File: src/rtl/cpu_clock_ctrl.sv
// -----------------------------------------------------------------------------
// cpu_clock_ctrl
//
// Generates the CPU advance enable for a soft CPU. The CPU either free-runs at
// one of two rates or advances one instruction per debounced button press. A
// halt request from the CPU stops it until the run switch is returned to
// single-step.
//
// Ports
//   clk        in   system clock, all logic on the rising edge
//   rst_n      in   asynchronous active-low reset
//   run_sw     in   async switch: 1 = free run, 0 = single step
//   speed_sw   in   async switch: 0 = FAST_DIV period, 1 = SLOW_DIV period
//   step_btn   in   raw bouncing pushbutton, active-high
//   halt_in    in   synchronous halt request from the CPU
//   cpu_en     out  one-cycle CPU advance enable (registered)
//   tick_count out  number of cpu_en pulses since reset (wraps)
//   state      out  00 STEP, 01 RUN, 10 HALT
// -----------------------------------------------------------------------------
module cpu_clock_ctrl #(
  parameter int unsigned FAST_DIV  = 1,
  parameter int unsigned SLOW_DIV  = 50_000_000,
  parameter int unsigned DB_CYCLES = 1_000_000
) (
  input  logic        clk,
  input  logic        rst_n,
  input  logic        run_sw,
  input  logic        speed_sw,
  input  logic        step_btn,
  input  logic        halt_in,
  output logic        cpu_en,
  output logic [31:0] tick_count,
  output logic [1:0]  state
);

  typedef enum logic [1:0] {
    ST_STEP = 2'b00,
    ST_RUN  = 2'b01,
    ST_HALT = 2'b10
  } state_e;

  // The debounce counter only has to reach DB_CYCLES-1.
  localparam int unsigned DB_W = (DB_CYCLES > 1) ? $clog2(DB_CYCLES) : 1;
  localparam logic [DB_W-1:0] DB_LAST   = DB_W'(DB_CYCLES - 1);
  localparam logic [31:0]     FAST_LAST = 32'(FAST_DIV - 1);
  localparam logic [31:0]     SLOW_LAST = 32'(SLOW_DIV - 1);

  // ---------------------------------------------------------------------------
  // Input synchronizers
  // ---------------------------------------------------------------------------
  logic run_meta_q,   run_sync_q;
  logic speed_meta_q, speed_sync_q;
  logic step_meta_q,  step_sync_q;

  // NOTE: every flop resets asynchronously so the outputs drop the instant
  // rst_n falls, even with the clock mid-period; state uses non-blocking
  // assignments so all flops see pre-edge values regardless of block order.
  always_ff @(posedge clk or negedge rst_n) begin
    if (!rst_n) begin
      run_meta_q   <= 1'b0;
      run_sync_q   <= 1'b0;
      speed_meta_q <= 1'b0;
      speed_sync_q <= 1'b0;
      step_meta_q  <= 1'b0;
      step_sync_q  <= 1'b0;
    end else begin
      run_meta_q   <= run_sw;
      run_sync_q   <= run_meta_q;
      speed_meta_q <= speed_sw;
      speed_sync_q <= speed_meta_q;
      step_meta_q  <= step_btn;
      step_sync_q  <= step_meta_q;
    end
  end

  // ---------------------------------------------------------------------------
  // Step button debounce and rising-edge request
  // ---------------------------------------------------------------------------
  logic            db_level_q;
  logic [DB_W-1:0] db_cnt_q;
  logic            step_req_q;

  always_ff @(posedge clk or negedge rst_n) begin
    if (!rst_n) begin
      db_level_q <= 1'b0;
      db_cnt_q   <= '0;
      step_req_q <= 1'b0;
    end else begin
      step_req_q <= 1'b0;
      if (step_sync_q != db_level_q) begin
        if (db_cnt_q == DB_LAST) begin
          // Accept the new level; a request only on a press, not a release.
          db_level_q <= step_sync_q;
          db_cnt_q   <= '0;
          step_req_q <= step_sync_q;
        end else begin
          db_cnt_q <= db_cnt_q + DB_W'(1);
        end
      end else begin
        db_cnt_q <= '0;   // any glitch back to the accepted level restarts
      end
    end
  end

  // ---------------------------------------------------------------------------
  // Control FSM, prescaler and tick counter
  // ---------------------------------------------------------------------------
  state_e      state_q;
  logic [31:0] presc_q;
  logic        speed_prev_q;
  logic        cpu_en_q;
  logic [31:0] tick_q;

  logic        speed_chg;
  logic [31:0] div_last;
  logic        terminal;
  logic        fire;

  assign speed_chg = speed_sync_q ^ speed_prev_q;
  assign div_last  = speed_sync_q ? SLOW_LAST : FAST_LAST;
  // A speed change clears the prescaler, so it also cancels a coincident count.
  assign terminal  = (presc_q == div_last) && !speed_chg;

  // NOTE: fire gets a default before the case so no path leaves it unassigned
  // and no latch is inferred.
  always_comb begin
    fire = 1'b0;
    case (state_q)
      ST_STEP: fire = step_req_q & ~halt_in;
      ST_RUN:  fire = run_sync_q & ~halt_in & terminal;
      default: fire = 1'b0;
    endcase
  end

  always_ff @(posedge clk or negedge rst_n) begin
    if (!rst_n) begin
      state_q      <= ST_STEP;
      presc_q      <= '0;
      speed_prev_q <= 1'b0;
      cpu_en_q     <= 1'b0;
      tick_q       <= '0;
    end else begin
      speed_prev_q <= speed_sync_q;
      cpu_en_q     <= fire;
      if (fire) tick_q <= tick_q + 32'd1;

      case (state_q)
        ST_STEP: begin
          presc_q <= '0;   // RUN is always entered with a fresh prescaler
          if (halt_in)         state_q <= ST_HALT;
          else if (run_sync_q) state_q <= ST_RUN;
        end
        ST_RUN: begin
          if (halt_in) begin
            state_q <= ST_HALT;
            presc_q <= '0;
          end else if (!run_sync_q) begin
            state_q <= ST_STEP;
            presc_q <= '0;
          end else if (speed_chg || terminal) begin
            presc_q <= '0;
          end else begin
            presc_q <= presc_q + 32'd1;
          end
        end
        ST_HALT: begin
          presc_q <= '0;
          // Only dropping the run switch leaves HALT; steps are ignored here.
          if (!run_sync_q) state_q <= ST_STEP;
        end
        default: begin
          state_q <= ST_STEP;
          presc_q <= '0;
        end
      endcase
    end
  end

  assign cpu_en     = cpu_en_q;
  assign tick_count = tick_q;
  assign state      = state_q;

endmodule

File: config.mk
export PLATFORM = ihp-sg13g2
export DESIGN_NAME = cpu_clock_ctrl
export DESIGN_NICKNAME = d
export VERILOG_FILES = /design/src/rtl/cpu_clock_ctrl.sv
export SDC_FILE = /design/constraint.sdc
export NUM_CORES = 1
export LEC_CHECK = 0
export ABC_CLOCK_PERIOD_IN_PS = 1900
export BUFFER_PORTS_ARGS = -buffer_cell sg13g2_buf_2
export CAP_MARGIN = 10
export CORE_ASPECT_RATIO = 0.5
export CORE_MARGIN = 20
export CORE_UTILIZATION = 60
export CTS_BUF_LIST = sg13g2_buf_8
export DETAILED_ROUTE_END_ITERATION = 8
export PLACE_DENSITY = 0.94
export SYNTH_ARGS = -nofsm -noshare
export SYNTH_HDL_FRONTEND = slang
export SYNTH_SLANG_ARGS = --single-unit
File: constraint.sdc
create_clock -name clk -period 1.9 [get_ports clk]
set_input_delay 0.095 -clock clk [delete_from_list [all_inputs] [get_ports clk]]
set_output_delay 0.095 -clock clk [all_outputs]
set_load 0.03 [all_outputs]
==> flow_summary.toml, run 1 <==
[run_status]
status = "complete, but fails checks"
violations = "fanout limit"

[critical_path]
crit_type = "register to register"
rr_worst_depth = 8
startpoint_type = "register"
cp-end-kind = "register"
crit_required_ns = 2.00
crit_fanout = 6
cp-startpoint = "presc_q[10]$_DFF_PN0_"
r2r-end = "tick_count[23]$_DFFE_PN0P_"
cpMostUsedCell = "nand4_1"
crit_chain = "nor4_1 > nand3_1 > nor3_1 > nand4_1 > a21oi_2 > buf_1 > nand4_1 > xnor2_1"
crit_path_max_incr_delay_ns = 0.23
critPathSlowestCell = "dfrbpq_1"
worstPathArrival_ns = 1.87
reg2reg_slack_ns = 0.13
r2r_start = "presc_q[10]$_DFF_PN0_"

[synthesis]
mappedNetlistNets = 407
yosys_warnings = 1
ys_ff_latch = 96
seq_area_frac_synth_pct = 58.9
ys_types = 25
avgSynthCellArea_sq_um = 19.9
yosys-top-cells-area = "dfrbpq_1, xnor2_1, xor2_1"
syn-cell-area_sq_um = 7990
ys_top_cells_by_count = "dfrbpq_1, nor2_1, xnor2_1"
synth.top_cell.area_share_pct = 58.9
synthCells = 401
synth-main-ff-cell = "dfrbpq_1"
synth_most_common_cell = "dfrbpq_1"
yosysTopAreaCell = "dfrbpq_1"

[cells_and_area]
nets = 490
area_growth_pct = 11.6
final.fill_count = 440
final_core_util_pct = 72.5
drive_gt1_share_pct = 12.9
final_cell_area_sq_um = 8910
diodes = 0

[routing]
routed_wl_um = 13400
drt_iter0_markers = 352
post-route-drc-count = 0
first_pass_iters = 4
num_vias = 3267
metal2_length_um = 7540
antenna_left = 0
drt-wirelength-per-cell_um = 27.9
metal3WireLength_um = 5120
wl_metal4_um = 750
vias_per_cell = 6.78

[worst_hold_path]
hold_depth = 2
holdPathEnd = "state[1]$_DFFE_PN0P_"
holdCritStartpoint = "halt_in"
hp-class = "primary input to register"

[pwr]
power_switching_uw = 526
power_frac_comb_pct = 1.9
p_per_area_nw_per_um2 = 443
p_sw_share_pct = 13.3
internal-power_mw = 3.42
p_clk_share_pct = 28.3
total_power_mw = 3.95
ir_worst_vdd_v = 0.00412
power.leakage_nw = 282
pwr-share-seq_pct = 69.8

[flow_run]
max-cap-violations = 0

[timing]
setup_viol = 0
slew_violations = 0
period_share_pct = 93.0
skew_ns = 0.00394
fmax_mhz = 566
final.setup.tns_ns = 0
worst_pin_slew_ns = 0.378
slew_headroom_pct = 84.9
whs_ns = 0.0805
fin_crit_ns = 1.77
hold_violations = 0
rsz0062_at_grt = "no"
drv_fanout = 1

[cts]
cts_tree = "done"
htree_levels = 4
cts_resized = 0
clkLatencyLatePin_ns = 0.23
clock_path_buffers = 2
clock-sinks = 96
clk_pin_slew_worst_paths_ns = 0.03
cts_made_buffers = 17
root_buffer = "buf_8"

[die]
io_pins = 41
dieArea_sq_um = 24700
core_region_area_sq_um = 12300
die_w_um = 203
rows = 20
initial_core_util_pct = 64.9
taps = 0
die_h_um = 122

[place]
portBuffers = 40
dp_hpwl_um = 9360
place_congestion = 0.505
place_area_sq_um = 8440

[global_route]
grt_max_degree = 17
track_usage_pct = 7.51
gr-total-overflow = 0
grt_pass1_wl_um = 21600
antenna_found_initial = 0
grt_pass1_vias = 3298
## layout make-up
type	instances	area, sq um	area share [%]
inverter	6	32.7	0.366
multi-input combinational	288	3130	35.1
clock buffer	17	401	4.50
timing repair buffer	75	648	7.27
sequential	96	4700	52.8
## stage by stage
step | setup WS [ns] | std cells
2_1_floorplan | 0.298 | 401
3_3_place_gp | 0.288 | 459
3_5_place_dp | 0.209 | 459
4_1_cts | 0.148 | 479
5_1_grt | 0.0162 | 482
6_report | 0.132 | 482
## logic make-up after synthesis
group | share of synthesized area, %
AOI/OAI and AO/OA | 0.182
buffers and inverters | 1.95
xor gates and xnor gates | 15.1
and+or+nand+nor | 23.2
muxes | 0.681
DFF | 58.9
## layer usage
metal	up-vias	global-route usage, %	share of wire [%]
Metal5	-	0	0.17
Metal4	2	0.489	5.6
Metal3	130	10.3	38
Metal2	1523	20.9	56
Metal1	1612	-	-
## flip-flops by register name, indices dropped and copies added (netlist names), 2 cells and up
signal,flops
presc_q,32
tick_count,32
state,2
db_cnt_q,20
## worst max-delay path: cells and delay by family (launching register included)
| family | cells | cell delay (ns) |
|---|---|---|
| and+or+nand+nor | 5 | 0.93 |
| xor gates and xnor gates | 1 | 0.14 |
| buffers and inverters | 1 | 0.17 |
| AOI/OAI and AO/OA | 1 | 0.19 |
| DFF | 1 | 0.23 |
## power by group through the flow
stage          Sequential, mW  Combinational [mW]  Clock (mW)
6_report                 2.76              0.0735        1.12
4_1_cts                  2.76              0.0734        1.14
3_3_place_gp             2.78              0.0660           0
3_5_place_dp             2.78              0.0686           0
5_1_grt                  2.76              0.0806        1.19
2_1_floorplan            2.79              0.0194           0
## cells in the final DEF, fill, tap and decap left out, types with 18 or more instances in the layout
master    count
and2_1       18
buf_1        30
buf_2        42
dfrbpq_1     96
nand2_1      25
nand3_1      25
nand4_1      29
nor2_1       57
xnor2_1      51
xor2_1       32
## worst max path at each step
stage | endpoint | slack [ns]
finish | tick_count[23]$_DFFE_PN0P_ | 0.13
global route | tick_count[12]$_DFFE_PN0P_ | 0.02
CTS | tick_count[17]$_DFFE_PN0P_ | 0.15
detailed placement | tick_count[12]$_DFFE_PN0P_ | 0.21
global placement | tick_count[20]$_DFFE_PN0P_ | 0.29
floorplan | tick_count[29]$_DFFE_PN0P_ | 0.30
## timing repair
item	in CTS	in global routing
hold buffers	3	0
setup buffers	0	3
setup endpoints to repair	0	7
endpoints found under the hold margin	3	0
No activity file was read; power rests on OpenSTA's default activity.
==> inputs of run 2 (changes only) <==
==> config.mk (replaced) <==
export PLATFORM = ihp-sg13g2
export DESIGN_NAME = cpu_clock_ctrl
export DESIGN_NICKNAME = d
export VERILOG_FILES = /design/src/rtl/cpu_clock_ctrl.sv
export SDC_FILE = /design/constraint.sdc
export NUM_CORES = 1
export LEC_CHECK = 0
export ABC_CLOCK_PERIOD_IN_PS = 1600
export BUFFER_PORTS_ARGS = -buffer_cell sg13g2_buf_2
export CAP_MARGIN = 10
export CORE_ASPECT_RATIO = 0.5
export CORE_MARGIN = 20
export CORE_UTILIZATION = 54
export CTS_BUF_LIST = sg13g2_buf_8
export DETAILED_ROUTE_END_ITERATION = 8
export PLACE_DENSITY = 0.9
export SYNTH_ARGS = -nofsm -noshare
export SYNTH_HDL_FRONTEND = slang
export SYNTH_SLANG_ARGS = --single-unit
==> constraint.sdc (replaced) <==
create_clock -name clk -period 1.6 [get_ports clk]
set_input_delay 0.16 -clock clk [delete_from_list [all_inputs] [get_ports clk]]
set_output_delay 0.16 -clock clk [all_outputs]
set_load 0.03 [all_outputs]
==> run 2 against run 1 <==
Effect of this change:
- hold slack got worse by 0.060 ns
- the flow still finishes with violations (fanout limit)
- via count down 3.5%
- non-clock buffer count increased by 17
- critical endpoint is now tick_count[13]$_DFFE_PN0P_
- cell area grew 2.5%
- die area up 8.1%
==> flow_summary.toml, run 2 (synthesis gave the netlist of run 1 again) <==
[run_status]
status = "complete, but fails checks"
violations = "fanout limit"

[place]
place_congestion = 0.494
portBuffers = 40
place_area_sq_um = 8540
dp_hpwl_um = 9000

[pwr]
internal-power_mw = 4.07
power_switching_uw = 619
total_power_mw = 4.68
power.leakage_nw = 384
pwr-share-seq_pct = 69.9
p_clk_share_pct = 28.2
p_per_area_nw_per_um2 = 513
power_frac_comb_pct = 1.8
ir_worst_vdd_v = 0.00597
p_sw_share_pct = 13.2

[flow_run]
max-cap-violations = 0

[critical_path]
r2r-end = "tick_count[13]$_DFFE_PN0P_"
cp-startpoint = "presc_q[2]$_DFF_PN0_"
reg2reg_slack_ns = 0.002
crit_type = "register to register"
cp-end-kind = "register"
crit_required_ns = 1.70
crit_fanout = 5
startpoint_type = "register"
cp-endpoint = "tick_count[13]$_DFFE_PN0P_"
rr_worst_depth = 9
r2r_start = "presc_q[2]$_DFF_PN0_"
worstPathArrival_ns = 1.70

[die]
die_w_um = 212
io_pins = 41
initial_core_util_pct = 55.9
taps = 0
die_h_um = 126
rows = 22
dieArea_sq_um = 26700
core_region_area_sq_um = 14300

[timing]
fmax_mhz = 626
fin_crit_ns = 1.60
slew_violations = 0
skew_ns = 0.00491
drv_fanout = 1
hold_violations = 0
period_share_pct = 99.9
slew_headroom_pct = 85.6
setup_viol = 0
worst_pin_slew_ns = 0.360

[routing]
vias_per_cell = 6.32
antenna_left = 0
first_pass_iters = 4
num_vias = 3152
post-route-drc-count = 0
drt-wirelength-per-cell_um = 25.6
drt_iter0_markers = 218
routed_wl_um = 12800

[global_route]
gr-total-overflow = 0
grt_pass1_vias = 3115
antenna_found_initial = 0
grt_pass1_wl_um = 19500
grt_max_degree = 17
track_usage_pct = 6.24

[cts]
clkLatencyLatePin_ns = 0.23
clk_pin_slew_worst_paths_ns = 0.03
clock-sinks = 96
clock_path_buffers = 2
cts_tree = "done"
root_buffer = "buf_8"
cts_made_buffers = 17
htree_levels = 4

[cells_and_area]
final_cell_mix = "dfrbpq_1, nor2_1, xnor2_1"
area_growth_pct = 14.4
drive_gt1_share_pct = 15.8
nets = 507
final.fill_count = 640
layout_commonest_cell = "dfrbpq_1"
diodes = 0
final_cell_area_sq_um = 9140

[worst_hold_path]
hp-class = "primary input to register"
==> run 2: worst min-delay path by stage <==
stage                     startpoint                endpoint  slack (ns)  depth (start not counted)
2_1_floorplan   run_meta_q$_DFF_PN0_    run_sync_q$_DFF_PN0_        0.18                          0
3_3_place_gp   step_meta_q$_DFF_PN0_   step_sync_q$_DFF_PN0_        0.18                          0
3_5_place_dp   step_meta_q$_DFF_PN0_   step_sync_q$_DFF_PN0_        0.18                          0
4_1_cts                     step_btn   step_meta_q$_DFF_PN0_       0.007                          1
5_1_grt                     speed_sw  speed_meta_q$_DFF_PN0_     -0.0005                          1
6_report                    speed_sw  speed_meta_q$_DFF_PN0_        0.02                          1
==> run 2: layout make-up <==
class	instances	area [sq um]	area share, %
clock buffer	17	401	4.39
inverter	6	32.7	0.357
multi-input combinational	288	3180	34.8
sequential	96	4720	51.6
timing repair buffer	92	807	8.84
==> run 2: per-stage QoR <==
stage                     instances  setup WS, ns  TNS, ns  utilization (%)  hold slack (ns)
after floorplan                 401       0.00800        0                -            0.184
after global placement          473        0.0675        0             59.8            0.185
after detailed placement        473       0.00670        0             59.8            0.185
after CTS                       490        0.0262        0             62.6          0.00693
after global routing            499       -0.0771   -0.826             63.9        -0.000468
final                           499       0.00172        0             63.9           0.0210
==> run 2: power by group through the flow <==
stage	combinational [mW]	sequential, mW	clock (mW)
final	0.0861	3.28	1.32
after global placement	0.0803	3.30	0
after floorplan	0.0230	3.31	0
after global routing	0.0932	3.28	1.41
after detailed placement	0.0823	3.30	0
after CTS	0.0829	3.27	1.34
==> run 2: timing repair <==
| item | 4_1_cts | 5_1_grt |
|---|---|---|
| hold buffers | 0 | 1 |
| endpoints found under the hold margin | 0 | 1 |
| pin swaps | 0 | 10 |
| setup buffers | 0 | 8 |
| setup endpoints to repair | 2 | 28 |
| gates resized for setup | 1 | 21 |
==> run 2: layer usage <==
metal / track usage (%) / routed length (um) / share of wire (%)
Metal2: 16.7 / 7310 / 57
Metal3: 9.17 / 5050 / 40
Metal4: 0.0681 / 405 / 3.2
Metal5: 0 / 9 / 0.070
==> run 2: critical path, stage by stage, from the launching register on <==
cell and delay, ns:
dfrbpq_2 0.19, nand4_1 0.16, nor3_2 0.15, mux2_1 0.15, nand4_1 0.22, a21oi_2 0.16, buf_8 0.11, buf_2 0.09
nand4_1 0.13, xnor2_1 0.12
==> inputs of run 3 (changes only) <==
--- a/config.mk
+++ b/config.mk
@@ -14,6 +14,7 @@
 export CTS_BUF_LIST = sg13g2_buf_8
 export DETAILED_ROUTE_END_ITERATION = 8
 export PLACE_DENSITY = 0.9
+export RECOVER_POWER = 25
 export SYNTH_ARGS = -nofsm -noshare
 export SYNTH_HDL_FRONTEND = slang
 export SYNTH_SLANG_ARGS = --single-unit
==> run 3 against run 2 <==
Effect of this change:
- the run still ends with fanout limit unresolved
- cell count stayed put
- largest power group unchanged
- sequential power hardly changed
- first-iteration DRC count unchanged
- critical endpoint unchanged
- hold slack stayed put
- die area unchanged
==> flow_summary.toml, run 3 (synthesis gave the netlist of run 1 again) <==
[die]
io_pins = 41
rows = 22
die_w_um = 212
die_h_um = 126
core_region_area_sq_um = 14300
dieArea_sq_um = 26700
initial_core_util_pct = 55.9
taps = 0

[cts]
clkLatencyLatePin_ns = 0.23
htree_levels = 4
clock_path_buffers = 2
clk_pin_slew_worst_paths_ns = 0.03
root_buffer = "buf_8"
cts_tree = "done"
cts_made_buffers = 17
clock-sinks = 96

[critical_path]
critPathSlowestCell = "nand4_1"
cp-end-kind = "register"
crit_path_max_incr_delay_ns = 0.22
cpMostUsedCell = "nand4_1"
startpoint_type = "register"
worstPathArrival_ns = 1.70
crit_required_ns = 1.70
crit_chain = "nand4_1 > nor3_2 > mux2_1 > nand4_1 > a21oi_2 > buf_8 > buf_2 > nand4_1 > xnor2_1"
crit_type = "register to register"
crit_fanout = 5

[place]
place_congestion = 0.494
place_area_sq_um = 8540
dp_hpwl_um = 9000
portBuffers = 40

[pwr]
internal-power_mw = 4.06
ir_worst_vdd_v = 0.00597
pwr-share-seq_pct = 69.9
power.leakage_nw = 384
p_clk_share_pct = 28.2
power_frac_comb_pct = 1.8
power_switching_uw = 619
p_sw_share_pct = 13.2
p_per_area_nw_per_um2 = 513

[timing]
skew_ns = 0.00491
fin_crit_ns = 1.60
fmax_mhz = 626
slew_violations = 0
worst_pin_slew_ns = 0.360
period_share_pct = 99.9
hold_violations = 0
setup_viol = 0
drv_fanout = 1
slew_headroom_pct = 85.6

[worst_hold_path]
hp-class = "primary input to register"

[routing]
vias_per_cell = 6.32
antenna_left = 0
drt_iter0_markers = 218
routed_wl_um = 12800
drt-wirelength-per-cell_um = 25.6
first_pass_iters = 4
num_vias = 3152
post-route-drc-count = 0

[global_route]
grt_pass1_wl_um = 19500
grt_pass1_vias = 3115
antenna_found_initial = 0
gr-total-overflow = 0
track_usage_pct = 6.24
grt_max_degree = 17

[cells_and_area]
layout_commonest_cell = "dfrbpq_1"
final_cell_area_sq_um = 9130
regArea_sq_um = 4720
drive_gt1_share_pct = 15.6
final_core_util_pct = 63.9
multi_input_comb_area_sq_um = 3180
area_growth_pct = 14.3
diodes = 0
nets = 507
final_cell_mix = "dfrbpq_1, nor2_1, xnor2_1"
final.fill_count = 641

[run_status]
status = "complete, but fails checks"
violations = "fanout limit"

[flow_run]
max-cap-violations = 0
[run 3: changes by cell type in the layout (fill, tap and decap cells not counted)]
cell and change:
buf_1 +1, buf_2 -1
[run 3: worst max-delay path: cells and delay by family (launching register included)]
| family | cells | cell delay (ns) |
|---|---|---|
| simple gates | 4 | 0.66 |
| buf+inv | 2 | 0.20 |
| flops | 1 | 0.19 |
| compound gates | 1 | 0.16 |
| mux | 1 | 0.15 |
| xor+xnor | 1 | 0.12 |
[run 3: metrics by stage]
step                      setup WS, ns  hold WS [ns]  power, mW  setup TNS [ns]  std cells
after floorplan                0.00800         0.184       3.33               0        401
after detailed placement       0.00670         0.185       3.39               0        473
after global routing           -0.0771     -0.000468       4.78          -0.826        499
after global placement          0.0675         0.185       3.38               0        473
after CTS                       0.0262       0.00693       4.70               0        490
final                          0.00172        0.0210       4.68               0        499
[run 3: what timing repair did]
| item | in CTS | in global routing |
|---|---|---|
| gates cloned | 0 | 0 |
| pin swaps | 0 | 10 |
| hold endpoints to repair | 0 | 1 |
| gates resized for setup | 1 | 21 |
| setup endpoints to repair | 2 | 28 |
| setup buffers | 0 | 8 |
| hold buffers | 0 | 1 |
[run 3: final timing paths]
check                      slack [ns]             startpoint                         end  cells after the start
min reg2reg                      0.19  step_meta_q$_DFF_PN0_       step_sync_q$_DFF_PN0_                      0
max in group asynchronous        0.79                  rst_n        presc_q[6]$_DFF_PN0_                      3
min                              0.02               speed_sw      speed_meta_q$_DFF_PN0_                      1
max reg2reg                     0.002   presc_q[2]$_DFF_PN0_  tick_count[13]$_DFFE_PN0P_                      9
min in group asynchronous        0.30                  rst_n       presc_q[31]$_DFF_PN0_                      1
max                             0.002   presc_q[2]$_DFF_PN0_  tick_count[13]$_DFFE_PN0P_                      9
[run 3: layout make-up]
| class | count | share of cell area [%] |
|---|---|---|
| timing repair buffer | 92 | 8.82 |
| inverter | 6 | 0.358 |
| clock buffer | 17 | 4.39 |
| multi-input combinational | 288 | 34.8 |
| sequential | 96 | 51.6 |
[run 3: power by group through the flow]
stage	Sequential (mW)	Clock (mW)	Combinational, mW
detailed placement	3.30	0	0.0823
global route	3.28	1.41	0.0929
floorplan	3.31	0	0.0230
global placement	3.30	0	0.0803
finish	3.28	1.32	0.0858
CTS	3.27	1.34	0.0829
[run 3: per-layer routing]
metal	up-vias	wire length (um)	global-route usage, %
Metal1	1650	-	-
Metal2	1429	7300	16.7
Metal3	70	5050	9.17
Metal4	3	405	0.0681
Metal5	-	9	0
